The PDK used here is IHP SG13G2 with a modified .lib file: the timing, capacitance and power values were changed, while the .lef, .gds and wire RC files are unchanged. All results below are for the modified .lib, and differ from what the original PDK gives.

--- src/rtl/fetcher.sv ---
// Instruction fetch FSM: IDLE -> FETCH -> PREDICT -> PUSH, with ROB flush redirect.
// Optional macro FETCHER_PERF_CNT_EN adds the perf_fetched push counter.
module fetcher #(
    parameter logic [31:0] RESET_PC = 32'h0000_0000
) (
    input  logic        clk,
    input  logic        reset,
    input  logic        rdy,
    output logic        ic_req,
    output logic [31:0] ic_addr,
    input  logic        ic_hit,
    input  logic [31:0] ic_instr,
    output logic [31:0] pred_instr,
    output logic [31:0] pred_pc,
    input  logic [31:0] pred_next_pc,
    input  logic        iq_full,
    output logic        iq_push,
    output logic [31:0] iq_instr,
    output logic [31:0] iq_pc,
    output logic [31:0] iq_pred_pc,
    input  logic        rob_flush,
    input  logic [31:0] rob_target_pc
`ifdef FETCHER_PERF_CNT_EN
    ,
    output logic [31:0] perf_fetched
`endif
);

    typedef enum logic [1:0] {IDLE, FETCH, PREDICT, PUSH} state_t;

    state_t      state;
    logic [31:0] pc;
    logic [31:0] instr_q;
    logic [31:0] pred_pc_q;
    logic [31:0] ic_addr_q;
    logic        ic_req_q;
    logic        in_push;

    always_ff @(posedge clk or posedge reset) begin
        if (reset) begin
            state     <= IDLE;
            pc        <= RESET_PC;
            instr_q   <= '0;
            pred_pc_q <= '0;
            ic_addr_q <= '0;
            ic_req_q  <= 1'b0;
        end else if (rdy) begin
            if (rob_flush) begin
                // Flush wins over everything, including a same-cycle ic_hit.
                state    <= IDLE;
                pc       <= rob_target_pc;
                ic_req_q <= 1'b0;
            end else begin
                case (state)
                    IDLE: begin
                        state     <= FETCH;
                        ic_req_q  <= 1'b1;
                        ic_addr_q <= pc;
                    end
                    FETCH: begin
                        if (ic_hit) begin
                            state     <= PREDICT;
                            instr_q   <= ic_instr;
                            pred_pc_q <= pc;
                            ic_req_q  <= 1'b0;
                        end
                    end
                    PREDICT: state <= PUSH;
                    PUSH: begin
                        if (!iq_full) begin
                            state     <= FETCH;
                            pc        <= pred_next_pc;
                            ic_req_q  <= 1'b1;
                            ic_addr_q <= pred_next_pc;
                        end
                    end
                    default: state <= IDLE;
                endcase
            end
        end
    end

    // Queue-side data is only driven while a push is being offered.
    assign in_push    = (state == PUSH);
    assign iq_push    = in_push && !iq_full && rdy && !rob_flush;
    assign iq_instr   = in_push ? instr_q      : '0;
    assign iq_pc      = in_push ? pc           : '0;
    assign iq_pred_pc = in_push ? pred_next_pc : '0;

    assign ic_req     = ic_req_q;
    assign ic_addr    = ic_addr_q;
    assign pred_instr = instr_q;
    assign pred_pc    = pred_pc_q;

`ifdef FETCHER_PERF_CNT_EN
    always_ff @(posedge clk or posedge reset) begin
        if (reset)
            perf_fetched <= '0;
        else if (iq_push)
            perf_fetched <= perf_fetched + 32'd1;
    end
`endif

endmodule
--- config.mk ---
export PLATFORM = ihp-sg13g2
export DESIGN_NAME = fetcher
export DESIGN_NICKNAME = d
export VERILOG_FILES = /design/src/rtl/fetcher.sv
export SDC_FILE = /design/constraint.sdc
export NUM_CORES = 1
export LEC_CHECK = 0
export BUFFER_PORTS_ARGS = -buffer_cell sg13g2_buf_2
export CORE_MARGIN = 24
export CORE_UTILIZATION = 45
export DETAILED_ROUTE_END_ITERATION = 10
export LIB_FILES = /design/modified/sg13g2_stdcell_typ_1p20V_25C.lib
export PLACE_DENSITY = 0.79
export SETUP_SLACK_MARGIN = 0.3
export SYNTH_ARGS = -nofsm -noshare
export SYNTH_HDL_FRONTEND = slang
export SYNTH_SLANG_ARGS = --single-unit
--- constraint.sdc ---
create_clock -name clk -period 6.25 [get_ports clk]
set_input_delay 0.9375 -clock clk [delete_from_list [all_inputs] [get_ports clk]]
set_output_delay 0.9375 -clock clk [all_outputs]
set_load 0.02 [all_outputs]
--- ihp-sg13g2_excerpts/config.mk ---
# From ihp-sg13g2/config.mk (excerpt)
# The design's config.mk overrides what is set with ?=.
export DONT_USE_CELLS += \
sg13g2_lgcp_1 \
sg13g2_sighold \
sg13g2_slgcp_1 \
sg13g2_dfrbp_2
export MIN_ROUTING_LAYER    ?= Metal2
export MAX_ROUTING_LAYER    ?= Metal5
--- ihp-sg13g2_excerpts/tech.lef ---
# From ihp-sg13g2/lef/sg13g2_tech.lef (excerpt)
LAYER Metal1
  TYPE ROUTING ;
  DIRECTION HORIZONTAL ;
  PITCH 0.42 ;
  WIDTH 0.16 ;
END Metal1
LAYER Metal2
  TYPE ROUTING ;
  DIRECTION VERTICAL ;
  PITCH 0.48 ;
  WIDTH 0.20 ;
END Metal2
LAYER Metal3
  TYPE ROUTING ;
  DIRECTION HORIZONTAL ;
  PITCH 0.42 ;
  WIDTH 0.20 ;
END Metal3
LAYER Metal4
  TYPE ROUTING ;
  DIRECTION VERTICAL ;
  PITCH 0.48 ;
  WIDTH 0.20 ;
END Metal4
LAYER Metal5
  TYPE ROUTING ;
  DIRECTION HORIZONTAL ;
  PITCH 0.42 ;
  WIDTH 0.20 ;
END Metal5
# From ihp-sg13g2/lef/sg13g2_stdcell.lef (excerpt)
SITE CoreSite
  CLASS CORE ;
  SIZE 0.48 BY 3.78 ;
END CoreSite
--- ihp-sg13g2_excerpts/setRC.tcl ---
# From ihp-sg13g2/setRC.tcl (excerpt)
# kohm/um and pF/um, for estimates until the routed wires are extracted.
set_layer_rc -layer Metal2 -resistance 2.53519E-03 -capacitance 1.69121E-04
set_layer_rc -layer Metal3 -resistance 1.54329E-03 -capacitance 1.82832E-04
set_layer_rc -layer Metal4 -resistance 6.31424E-04 -capacitance 1.66454E-04
set_layer_rc -layer Metal5 -resistance 6.84051E-04 -capacitance 8.57431E-05
set_wire_rc -signal -resistance 2.07259E-03 -capacitance 1.73072E-04
set_wire_rc -clock -resistance 2.48603E-03 -capacitance 1.44812E-04
--- ihp-sg13g2_excerpts/modified/cells.lib ---
/* modified .lib (not the original values) */
/* Excerpt of the modified library that the flow read. It holds, for a selection of cell families,
   the type with the most total area after synthesis of the first run. Some cells of the worst setup
   path after synthesis of the first run are included. Delay tables are given for some arcs of that
   path, cut to the rows and columns near its slews and loads. The other tables are samples, cut to
   their first index points. Other cells, attributes and tables are omitted. */
/* /design/modified/sg13g2_stdcell_typ_1p20V_25C.lib (modified) */
library (sg13g2_stdcell_typ_1p20V_25C) {
  delay_model : table_lookup;
  capacitive_load_unit (1,pf);
  leakage_power_unit : "1pW";
  time_unit : "1ns";
  voltage_unit : "1V";
  nom_voltage : 1.2;
  power_lut_template (POWER_7x7ds1) {
    variable_1 : input_transition_time;
    variable_2 : total_output_net_capacitance;
  }
  lu_table_template (TIMING_DELAY_7x7ds1) {
    variable_1 : input_net_transition;
    variable_2 : total_output_net_capacitance;
  }
  power_lut_template (passive_POWER_7x1ds1) {
    variable_1 : input_transition_time;
  }
  cell (sg13g2_a221oi_1) {
    area : 14.5152;
    cell_leakage_power : 309.398;
    pin (Y) {
      direction : "output";
      function : "!((A1*A2)+(B1*B2)+C1)";
      timing () {
        related_pin : "A1";
        timing_sense : negative_unate;
        timing_type : combinational;
        cell_rise (TIMING_DELAY_7x7ds1) {
          index_1 ("0.0186, 0.0966, 0.174");
          index_2 ("0.001, 0.0234, 0.039");
          values ( \
            "0.0886357, 0.255101, 0.369284", \
            "0.112164, 0.280374, 0.394842", \
            "0.128493, 0.299425, 0.414136" \
          );
        }
      }
    }
    pin (A1) {
      direction : "input";
      capacitance : 0.00400484;
      rise_capacitance : 0.00397069;
      fall_capacitance : 0.004039;
    }
    pin (A2) {
      direction : "input";
      capacitance : 0.00405333;
      rise_capacitance : 0.00411853;
      fall_capacitance : 0.00398816;
    }
    pin (B1) {
      direction : "input";
      capacitance : 0.00394812;
      rise_capacitance : 0.00393688;
      fall_capacitance : 0.00395935;
    }
    pin (B2) {
      direction : "input";
      capacitance : 0.0040778;
      rise_capacitance : 0.00416509;
      fall_capacitance : 0.00399052;
    }
    pin (C1) {
      direction : "input";
      capacitance : 0.00385547;
      rise_capacitance : 0.00396005;
      fall_capacitance : 0.00375088;
    }
  }
  cell (sg13g2_and2_1) {
    area : 9.072;
    cell_leakage_power : 243.57;
    pin (X) {
      direction : "output";
      function : "(A*B)";
      timing () {
        related_pin : "A";
        timing_sense : positive_unate;
        timing_type : combinational;
        cell_rise (TIMING_DELAY_7x7ds1) {
          index_1 ("0.0186, 0.0966");
          index_2 ("0.001, 0.0234, 0.039");
          values ( \
            "0.0835348, 0.170203, 0.225269", \
            "0.124094, 0.211989, 0.266959" \
          );
        }
      }
      internal_power () {
        related_pin : "B";
        rise_power (POWER_7x7ds1) {
          index_1 ("0.0186, 0.0966, 0.174");
          index_2 ("0.001, 0.0234, 0.039");
          values ( \
            "0.00826413, 0.00868977, 0.00869226", \
            "0.0080034, 0.00838443, 0.00848631", \
            "0.00795591, 0.00827352, 0.00831029" \
          );
        }
      }
    }
    pin (A) {
      direction : "input";
      capacitance : 0.00244086;
      rise_capacitance : 0.0024426;
      fall_capacitance : 0.00243911;
    }
    pin (B) {
      direction : "input";
      capacitance : 0.00243468;
      rise_capacitance : 0.00248592;
      fall_capacitance : 0.00238343;
    }
  }
  cell (sg13g2_buf_16) {
    area : 45.36;
    pin (X) {
      direction : "output";
      function : "A";
      timing () {
        related_pin : "A";
        timing_sense : positive_unate;
        timing_type : combinational;
        cell_fall (TIMING_DELAY_7x7ds1) {
          index_1 ("0.0186, 0.0966");
          index_2 ("0.001, 0.3744");
          values ( \
            "0.0650166, 0.133447", \
            "0.103162, 0.172925" \
          );
        }
      }
    }
    pin (A) {
      direction : "input";
      capacitance : 0.0170499;
      rise_capacitance : 0.0173358;
      fall_capacitance : 0.016764;
    }
  }
  cell (sg13g2_buf_4) {
    area : 14.5152;
    pin (X) {
      direction : "output";
      function : "A";
      timing () {
        related_pin : "A";
        timing_sense : positive_unate;
        timing_type : combinational;
        cell_fall (TIMING_DELAY_7x7ds1) {
          index_1 ("0.0186, 0.0966");
          index_2 ("0.001, 0.0936");
          values ( \
            "0.0643179, 0.130445", \
            "0.10284, 0.170007" \
          );
        }
      }
    }
    pin (A) {
      direction : "input";
      capacitance : 0.00370215;
      rise_capacitance : 0.0038592;
      fall_capacitance : 0.00354511;
    }
  }
  cell (sg13g2_buf_8) {
    area : 23.5872;
    cell_leakage_power : 1184.5;
    pin (X) {
      direction : "output";
      function : "A";
      timing () {
        related_pin : "A";
        timing_sense : positive_unate;
        timing_type : combinational;
        cell_fall (TIMING_DELAY_7x7ds1) {
          index_1 ("0.0186, 0.0966, 0.174");
          index_2 ("0.001, 0.1872");
          values ( \
            "0.064932, 0.132442", \
            "0.103204, 0.17196", \
            "0.128685, 0.19967" \
          );
        }
      }
    }
    pin (A) {
      direction : "input";
      capacitance : 0.00856578;
      rise_capacitance : 0.00870885;
      fall_capacitance : 0.00842272;
    }
  }
  cell (sg13g2_dfrbpq_1) {
    area : 48.9888;
    cell_leakage_power : 832.141;
    pin (Q) {
      direction : "output";
      function : "IQ";
      timing () {
        related_pin : "CLK";
        timing_sense : non_unate;
        timing_type : rising_edge;
        cell_rise (TIMING_DELAY_7x7ds1) {
          index_1 ("0.0186, 0.0966, 0.174");
          index_2 ("0.001, 0.0234");
          values ( \
            "0.176633, 0.250358", \
            "0.219088, 0.293463", \
            "0.248094, 0.322332" \
          );
        }
      }
    }
    pin (CLK) {
      direction : "input";
      capacitance : 0.00390525;
      rise_capacitance : 0.00418678;
      fall_capacitance : 0.00357679;
      internal_power () {
        rise_power (passive_POWER_7x1ds1) {
          index_1 ("0.0186, 0.0966, 0.174");
          values ( \
            "0.0157969, 0.0152445, 0.0152823" \
          );
        }
      }
    }
    pin (D) {
      direction : "input";
      capacitance : 0.00200166;
      rise_capacitance : 0.00198744;
      fall_capacitance : 0.00201591;
    }
    pin (RESET_B) {
      direction : "input";
      capacitance : 0.00717219;
      rise_capacitance : 0.00718619;
      fall_capacitance : 0.00716052;
    }
    ff (IQ,IQN) {
      clear : "RESET_B'";
      clocked_on : "CLK";
      next_state : "D";
    }
  }
  cell (sg13g2_inv_1) {
    area : 5.4432;
    cell_leakage_power : 71.1936;
    pin (Y) {
      direction : "output";
      function : "!(A)";
      timing () {
        related_pin : "A";
        timing_sense : negative_unate;
        timing_type : combinational;
        cell_rise (TIMING_DELAY_7x7ds1) {
          index_1 ("0.0186, 0.0966");
          index_2 ("0.001, 0.0234");
          values ( \
            "0.0240607, 0.0993294", \
            "0.0466051, 0.149033" \
          );
        }
      }
    }
    pin (A) {
      direction : "input";
      capacitance : 0.0028101;
      rise_capacitance : 0.00286082;
      fall_capacitance : 0.0027594;
    }
  }
  cell (sg13g2_mux2_1) {
    area : 18.144;
    cell_leakage_power : 573.97;
    pin (X) {
      direction : "output";
      function : "(!S*A0)+(S*A1)";
      timing () {
        related_pin : "A0";
        timing_sense : positive_unate;
        timing_type : combinational;
        cell_rise (TIMING_DELAY_7x7ds1) {
          index_1 ("0.0186, 0.0966");
          index_2 ("0.001, 0.0234");
          values ( \
            "0.0676534, 0.128128", \
            "0.0980647, 0.158824" \
          );
        }
      }
      internal_power () {
        related_pin : "S";
        rise_power (POWER_7x7ds1) {
          index_1 ("0.0186, 0.0966, 0.174");
          index_2 ("0.001, 0.0234, 0.039");
          values ( \
            "0.0131613, 0.0137132, 0.0137531", \
            "0.0130289, 0.0135528, 0.0136374", \
            "0.0129836, 0.0134049, 0.0134942" \
          );
        }
      }
    }
    pin (A0) {
      direction : "input";
      capacitance : 0.00286397;
      rise_capacitance : 0.0029077;
      fall_capacitance : 0.00282022;
    }
    pin (A1) {
      direction : "input";
      capacitance : 0.00297115;
      rise_capacitance : 0.00301471;
      fall_capacitance : 0.00292759;
    }
    pin (S) {
      direction : "input";
      capacitance : 0.00520182;
      rise_capacitance : 0.00524949;
      fall_capacitance : 0.00515415;
    }
  }
  cell (sg13g2_nand2_1) {
    area : 7.2576;
    cell_leakage_power : 158.429;
    pin (Y) {
      direction : "output";
      function : "!(A*B)";
    }
    pin (A) {
      direction : "input";
      capacitance : 0.00352083;
      rise_capacitance : 0.00357172;
      fall_capacitance : 0.00346995;
    }
    pin (B) {
      direction : "input";
      capacitance : 0.00363331;
      rise_capacitance : 0.00377716;
      fall_capacitance : 0.00348944;
    }
  }
  cell (sg13g2_nand3b_1) {
    area : 12.7008;
    pin (Y) {
      direction : "output";
      function : "!(!A_N*B*C)";
      timing () {
        related_pin : "A_N";
        timing_sense : positive_unate;
        timing_type : combinational;
        cell_fall (TIMING_DELAY_7x7ds1) {
          index_1 ("0.0186, 0.0966");
          index_2 ("0.001, 0.0234");
          values ( \
            "0.102038, 0.286836", \
            "0.14433, 0.329154" \
          );
        }
      }
    }
    pin (A_N) {
      direction : "input";
      capacitance : 0.00271152;
      rise_capacitance : 0.00274807;
      fall_capacitance : 0.00267496;
    }
    pin (B) {
      direction : "input";
      capacitance : 0.00362717;
      rise_capacitance : 0.00375612;
      fall_capacitance : 0.0034982;
    }
    pin (C) {
      direction : "input";
      capacitance : 0.0036476;
      rise_capacitance : 0.0037956;
      fall_capacitance : 0.00349961;
    }
  }
  cell (sg13g2_nor3_1) {
    area : 9.072;
    cell_leakage_power : 129.314;
    pin (Y) {
      direction : "output";
      function : "!(A+B+C)";
      timing () {
        related_pin : "A";
        timing_sense : negative_unate;
        timing_type : combinational;
        cell_rise (TIMING_DELAY_7x7ds1) {
          index_1 ("0.0186, 0.0966");
          index_2 ("0.001, 0.0234");
          values ( \
            "0.0813726, 0.292138", \
            "0.10848, 0.321163" \
          );
        }
      }
    }
    pin (A) {
      direction : "input";
      capacitance : 0.0040046;
      rise_capacitance : 0.00395027;
      fall_capacitance : 0.00405892;
    }
    pin (B) {
      direction : "input";
      capacitance : 0.00401961;
      rise_capacitance : 0.00400682;
      fall_capacitance : 0.0040324;
    }
    pin (C) {
      direction : "input";
      capacitance : 0.00385535;
      rise_capacitance : 0.00395832;
      fall_capacitance : 0.00375238;
    }
  }
  cell (sg13g2_o21ai_1) {
    area : 9.072;
    cell_leakage_power : 267.21;
    pin (Y) {
      direction : "output";
      function : "!((A1+A2)*B1)";
      timing () {
        related_pin : "A1";
        timing_sense : negative_unate;
        timing_type : combinational;
        cell_rise (TIMING_DELAY_7x7ds1) {
          index_1 ("0.0186, 0.0966");
          index_2 ("0.001, 0.0234, 0.039");
          values ( \
            "0.0648363, 0.216918, 0.321054", \
            "0.0924879, 0.248351, 0.352762" \
          );
        }
      }
    }
    pin (A1) {
      direction : "input";
      capacitance : 0.00428187;
      rise_capacitance : 0.00439951;
      fall_capacitance : 0.00416423;
    }
    pin (A2) {
      direction : "input";
      capacitance : 0.00424256;
      rise_capacitance : 0.00447998;
      fall_capacitance : 0.00400515;
    }
    pin (B1) {
      direction : "input";
      capacitance : 0.00407623;
      rise_capacitance : 0.00419052;
      fall_capacitance : 0.00396194;
    }
  }
  cell (sg13g2_or2_1) {
    area : 9.072;
    cell_leakage_power : 184.981;
    pin (X) {
      direction : "output";
      function : "(A+B)";
      timing () {
        related_pin : "A";
        timing_sense : positive_unate;
        timing_type : combinational;
        cell_fall (TIMING_DELAY_7x7ds1) {
          index_1 ("0.0186, 0.0966");
          index_2 ("0.001, 0.0234");
          values ( \
            "0.148365, 0.251802", \
            "0.195341, 0.300093" \
          );
        }
      }
    }
    pin (A) {
      direction : "input";
      capacitance : 0.00227125;
      rise_capacitance : 0.00226256;
      fall_capacitance : 0.00227993;
    }
    pin (B) {
      direction : "input";
      capacitance : 0.00211335;
      rise_capacitance : 0.00216104;
      fall_capacitance : 0.00206565;
    }
  }
}
# results with the modified .lib
# == Yosys cells after proc, flatten, opt, wreduce, memory -nomap -nowiden ==
# Index checks and enable logic that the tools add are counted.
# totals
reg_bits,131
in_bits,102
output_inout_bits,194
word_cells,43
# classes
eq_ne,7
n_mux,15
bitwise,1
n_reduce_logical,14
# op_table
cell,n
$mux 32,6
$pmux 32 s2,1
$reduce_and 4->1,3
$pmux 2 s4,1
$mux 2,3
$ne 3x3->1 const B,2
$reduce_and 3->1,2
$eq 2x2->1 const B,2
$reduce_bool 2->1,2
$reduce_bool 4->1,1
$logic_and 1x1->1,3
$mux 1,3
$pmux 1 s3,1
$eq 2x1->1 const B,1
$logic_not 1->1,2
$logic_not 2->1,1
$ne 2x1->1 const B,1
$ne 2x2->1 const B,1
$not 1->1,1

# == Depth between registers and ports, before layout ==
# Gate-level depths: netlist of the first run.
# depth
word_depth,4
depth_mapped,7
mapped_depth_nobuf,3

# == Worst setup path after synthesis of the first run ==
# Ideal clock, no wire load.
# synth_path
kind,in2out
start,in iq_full
end,out iq_push
arrival_time_ns,1.642
required_time_ns,5.312
setup_slack_ns,3.670
cell_stages,6
n_path_buf,3
cell_sequence,nand3b_1 > buf_4 > or2_1 > buf_8 > buf_16 > inv_1
# synth_via
elab_chain_cells,4
# synth_lines
element,line,rtl
start: declaration,16,"input logic iq_full,"
$logic_not 1->1,85,assign iq_push = in_push && !iq_full && rdy && !rob_flush;
$logic_and 1x1->1 (3 in a row),85,
end: declaration,17,"output logic iq_push,"
# Every way passes these cells.

# == Worst setup path after layout of the first run ==
# Ends and elaborated chain as after synthesis.

# == The excerpt's cells in the synthesized netlist of the first run ==
# synth_cells_by_type
cell,n,total_area_um2
dfrbpq_1,131,6417.5
mux2_1,128,2322.4
and2_1,99,898.1
a221oi_1,33,479.0
nor3_1,33,299.4
buf_8,10,235.9
buf_16,5,226.8
inv_1,38,206.8
o21ai_1,5,45.4
buf_4,3,43.5
nand2_1,5,36.3
nand3b_1,1,12.7
or2_1,1,9.1
types not in the excerpt (10),73,636.8
total,565,11869.8

# == Cell delays on the worst setup path before layout of the first run ==
# Ideal clock, no wire load.
# synth_launch
kind,in2out
port_arrival_ns,0.9375
# synth_arcs
cell,pins,edge_in_out,input_slew_ns,fanout,load_pF,arc_delay_ns
nand3b_1,A_N -> Y,fall -> fall,0.0000,1,0.0036,0.1130
buf_4,A -> X,fall -> fall,0.0774,7,0.0251,0.1108
or2_1,A -> X,fall -> fall,0.0367,1,0.0084,0.1937
buf_8,A -> X,fall -> fall,0.0708,6,0.0622,0.1130
buf_16,A -> X,fall -> fall,0.0412,10,0.0384,0.0829
inv_1,A -> Y,fall -> rise,0.0246,1,0.0200,0.0914
# synth_path_end
arrival_time_ns,1.6423
required_time_ns,5.3125
setup_slack_ns,3.6702

# results with the modified .lib
==> flow_metrics.tcl, run 1 <==
set metrics [dict create \
    status "complete, but fails checks" \
    failed_checks "max-fanout violations" \
    fin_crit_ps 2960 \
    tightest_slew_ps 810 \
    grt_overflow 0 \
    timing.final.max_slew_violations 0 \
    tritoncts "built" \
    final_net_count 1047 \
    drt-wirelength-per-cell_um 33.5 \
    layout.area.seq_um2 6420 \
    finalClockSkew_ps 6.76 \
    postCtsResizedCells 0 \
    placed_area_um2 14400 \
    first_global_vias 5897 \
    replace_congestion 0.640 \
    power_mw 4.36 \
    layout.cell_area.non_filler_um2 15900 \
    postCtsHoldBufs 0 \
    postSynthNetCount 667 \
    initial_utilization 0.461 \
    n_diodes 0 \
    die_width_um 210 \
    cts_made_buffers 49 \
    layout_commonest_cell "buf_2" \
    drv_fanout 1 \
    layout_common_cells "buf_2 (296), dfrbpq_1 (131), mux2_1 (128)" \
    synth_top_area_share 0.541 \
    post_cts_repair_timing_setup_buffer_count 0 \
    cts-htree-levels 5 \
    final_util 0.619 \
    clk-insertion-delay-late_ps 380 \
    dp_cells 894 \
    postSynthCellCount 565 \
    ys_ff_latch 131 \
    root_buffer_selected_by_cts "buf_8" \
    grt_first_pass_wirelength_um 46400 \
    setup_tns_ps 0 \
    place.detailed.hpwl_um 25900 \
    ir_worst_vdd_v 0.00428 \
    route.vias.total 5513 \
    viasPerCell 5.83 \
    max_freq_mhz 337 \
    synth_top_area_cell "dfrbpq_1" \
    detailedRoute.firstIterationViolations 290 \
    dieArea_um2 44300 \
    antenna_found_initial 0 \
    timing.final.crit_share 0.474 \
    synth.yosys.seq_area_share 0.541 \
    crit_path_max_fanout 8 \
    critical_path.endpoint_type "primary output" \
    remaining_drc_errors 0 \
    finalHoldViolations 0 \
    syn-mean-instance-area_um2 21.0 \
    cp.arrival_ps 2030 \
    clockBufferDepth 3 \
    worstSetupPathType "in2out" \
    drtPass1Iterations 4 \
    req_time_crit_path_ps 5310 \
    top_level_ports 296 \
    yosysWarningCount 1 \
    static-leakage-power_nw 1300 \
    synth.lib_cells_used.distinct 23 \
    cts_num_sinks 131 \
    place.port_buffers 295 \
    clock_transition_at_the_registers_of_the_reported_paths_ps 30 \
    grt_max_degree 17 \
    relative_slew_margins 0.677 \
    post_route_cells_drive_above_1_share 0.370 \
    multi_input_area_um2 4490 \
    route.final.wire_length_um 31700 \
    post_synth_instance_area_um2 11900 \
    fillers 1251 \
    placementRows 42 \
    grt_util_all_layers 0.0939 \
    netlist_top_cells_area "dfrbpq_1 (54%), mux2_1 (20%), and2_1 (7.6%), a221oi_1 (4.0%), nor3_1 (2.5%)" \
    hold_path_class "reg2reg" \
    rsz_0062_raised_after_global_routing "false" \
    number_of_nets_with_antenna_violations_after_detailed_routing 0 \
    setup.worst_path.start_class "input port" \
    maxCapViolCount 0 \
    area_growth_syn_to_layout_pct 34.3 \
    setup_viol 0 \
    chipHeight_um 210 \
    power.density_nw_per_um2 274 \
    finish.cell_count_without_fillers 946 \
    tapcell.inserted 0 \
    placeableCoreArea_um2 25800 \
]
==> cell families after synthesis <==
logic type / Yosys count / synth area share
AO/OA/AOI/OAI: 73 / 0.0718
buffers and inverters: 88 / 0.0815
flip-flops: 131 / 0.541
multiplexers: 128 / 0.196
AND/OR/NAND/NOR: 145 / 0.110
==> flip-flops by register name, indices dropped and copies added (netlist names) <==
name	cells
ic_addr	32
pred_instr	32
ic_req	1
pc	32
state	2
pred_pc	32
==> worst max-delay path, cell delays in order <==
cell and delay (ps):
buf_2 70, nand3b_1 470, or2_1 360, inv_1 70
buf_2 120
==> metrics by stage <==
stage               hold WS, ps  setup slack, ps
finish                      331             3290
global route                340             3120
CTS                         333             3290
detailed placement          324             3190
global placement            322             3280
floorplan                   333             1340
==> path summary, 6_finish.rpt <==
path / slack [ps] / startpoint / cells after the start / endpoint
setup / recovery: 3290 / iq_full / 5 / iq_push
hold / removal: 330 / pred_pc[29] / 1 / pred_pc[29]
setup reg to reg: 3840 / state[1] / 7 / pred_instr[14]
hold reg to reg: 330 / pred_pc[29] / 1 / pred_pc[29]
max in group asynchronous: 3770 / reset / 7 / pred_pc[14]
min in group asynchronous: 940 / reset / 2 / pred_instr[18]
==> power by group <==
| part | internal (mW) | switching, mW |
|---|---|---|
| registers | 2.16 | 0.127 |
| logic | 0.416 | 0.406 |
| clock network | 0.915 | 0.338 |
| total | 3.49 | 0.871 |
==> metal layers <==
layer   vias to the layer above  routed length, um  global-route usage  part of all wire
Metal1                     2829                  -                   -                 -
Metal2                     2583              16600               0.229              0.52
Metal3                      101              14300               0.152              0.45
Metal4                        0                728             0.00295             0.023
Metal5                        -                  0                   0                 0
==> cells in the mapped netlist (all sizes together) <==
master	count
mux2	128
buf	50
a21oi	33
a221oi	33
o21ai	5
or2	1
and2	99
nand2	5
a22oi	1
nor2b	1
nand3b	1
inv	38
nand2b	3
nor2	2
a21o	1
nor3	33
dfrbpq	131
==> layout make-up <==
| cell class | instances | area share |
|---|---|---|
| clock buffers | 52 | 0.0971 |
| inverters | 38 | 0.0130 |
| multi-input cells | 346 | 0.281 |
| flip-flops and latches | 131 | 0.402 |
| repair buffers | 379 | 0.206 |
(Power assumes the default switching activity.)
==> run 2: changes to the inputs <==
--- a/config.mk
+++ b/config.mk
@@ -10,7 +10,7 @@
 export CORE_UTILIZATION = 45
 export DETAILED_ROUTE_END_ITERATION = 10
 export LIB_FILES = /design/modified/sg13g2_stdcell_typ_1p20V_25C.lib
-export PLACE_DENSITY = 0.79
+export PLACE_DENSITY = 0.82
 export SETUP_SLACK_MARGIN = 0.3
 export SYNTH_ARGS = -nofsm -noshare
 export SYNTH_HDL_FRONTEND = slang
==> constraint.sdc (replaced) <==
create_clock -name clk -period 2.6 [get_ports clk]
set_input_delay 0.39 -clock clk [delete_from_list [all_inputs] [get_ports clk]]
set_output_delay 0.39 -clock clk [all_outputs]
set_load 0.02 [all_outputs]
# results with the modified .lib
==> flow_metrics.tcl, run 2 (synthesis gave the netlist of run 1 again) <==
set metrics [dict create \
    status "complete, but fails checks" \
    failed_checks "max-fanout violations" \
    number_of_buffer_and_inverter_stages_on_the_critical_path 4 \
    number_of_cells_on_the_critical_path 6 \
    layout.cell_area.non_filler_um2 16000 \
    post_cts_repair_timing_setup_buffer_count 0 \
    tritoncts "built" \
    finalClockSkew_ps 7.73 \
    power.share.combinational 0.188 \
    worstSetupPathType "reg2out" \
    fillers 1297 \
    place.port_buffers 295 \
    initial_utilization 0.461 \
    fin_crit_ps 2130 \
    drtPass1Iterations 4 \
    wl_metal4_um 970 \
    swShare 0.202 \
    tightest_slew_ps 305 \
    number_of_nets_with_antenna_violations_after_detailed_routing 0 \
    setup_tns_ps 0 \
    power_report.internal_total_mw 8.39 \
    viasPerCell 5.88 \
    area_growth_syn_to_layout_pct 34.7 \
    critical_path.endpoint_type "primary output" \
    replace_congestion 0.601 \
    layout_commonest_cell "buf_2" \
    timing.critical_path.cells "and2_1, buf_2, buf_1, buf_1, and2_1, buf_2" \
    relative_slew_margins 0.879 \
    antenna_found_initial 0 \
    dpl_worst_slack_ps 797 \
    ir_worst_vdd_v 0.00891 \
    drt-wirelength-per-cell_um 33.7 \
    grt_overflow 0 \
    power.density_nw_per_um2 658 \
    clock_transition_at_the_registers_of_the_reported_paths_ps 30 \
    clockBufferDepth 3 \
    setup.worst_path.start_class "flip-flop" \
    layout_common_cells "buf_2 (297), dfrbpq_1 (131), mux2_1 (128)" \
    first_global_vias 5950 \
    route.final.wire_length_um 32100 \
    wirelength_metal2_um 17500 \
    final_net_count 1052 \
    top_level_ports 296 \
    placed_area_um2 14400 \
    place.detailed.hpwl_um 26200 \
    static-leakage-power_nw 1280 \
    sequentialPowerShare 0.523 \
    final_util 0.621 \
    post_route_cells_drive_above_1_share 0.370 \
    cp.arrival_ps 1740 \
    post-route-worst-setup-slack_ps 473 \
    postCtsResizedCells 0 \
    remaining_drc_errors 0 \
    cts_made_buffers 49 \
    timing.final.max_slew_violations 0 \
    hold_slack_ps 197 \
    finalHoldViolations 0 \
    chipHeight_um 210 \
    die_width_um 210 \
    critPathTopFamily "buffers and inverters" \
    metal3WireLength_um 13600 \
    hold_path_class "in2reg" \
    n_diodes 0 \
    route.vias.total 5588 \
    clock_power_share 0.289 \
    ff2ff_path_depth 5 \
    grt_util_all_layers 0.0943 \
    maxCapViolCount 0 \
    worst_path_max_delay_cell "and2_1" \
    max_stage_delay_ps 350 \
    tapcell.inserted 0 \
    holdPathStages 2 \
    placementRows 42 \
    grt_max_degree 17 \
    power_switching_mw 2.12 \
    setup_viol 0 \
    grt_first_pass_wirelength_um 46800 \
    postCtsHoldBufs 0 \
    rsz_0062_raised_after_global_routing "false" \
    placeableCoreArea_um2 25800 \
    timing.final.crit_share 0.818 \
    clk-insertion-delay-late_ps 380 \
    dieArea_um2 44300 \
    root_buffer_selected_by_cts "buf_8" \
    drv_fanout 1 \
    detailedRoute.firstIterationViolations 356 \
    req_time_crit_path_ps 2210 \
    cts-htree-levels 5 \
    max_freq_mhz 470 \
    cts_num_sinks 131 \
    crit_path_max_fanout 8 \
]
[run 2: power groups by stage]
stage          sequential (mW)  combinational [mW]  clock [mW]
2_1_floorplan             5.79               0.841           0
3_3_place_gp              5.52                1.97           0
3_5_place_dp              5.53                2.00           0
4_1_cts                   5.51                2.01        3.05
5_1_grt                   5.57                2.11        3.16
6_report                  5.50                1.98        3.03
[run 2: cell type report]
| type | instances | area (um2) | share of cell area |
|---|---|---|---|
| clock buffers | 52 | 1550 | 0.0968 |
| inverters | 38 | 212 | 0.0133 |
| multi-input cells | 346 | 4490 | 0.281 |
| flip-flops and latches | 131 | 6420 | 0.401 |
| repair buffers | 384 | 3330 | 0.208 |
[run 2: final timing paths]
check	start	endpoint	slack, ps
max reg2reg	state[0]	ic_addr[28]	990
max	state[0]	iq_instr[10]	470
min in group asynchronous	reset	pred_instr[7]	280
max in group asynchronous	reset	pc[14]	1550
min	ic_instr[11]	pred_instr[11]	200
min reg2reg	pred_pc[11]	pred_pc[11]	330
[run 2: stage by stage]
step	instances	total power [mW]
after floorplan	565	6.63
final	951	10.5
after CTS	951	10.6
after detailed placement	899	7.53
after global placement	899	7.49
after global routing	951	10.8
[run 2: layer usage]
metal   part of all wire  GRT usage
Metal2              0.54      0.244
Metal3              0.43      0.143
Metal4             0.030    0.00118
Metal5                 0          0
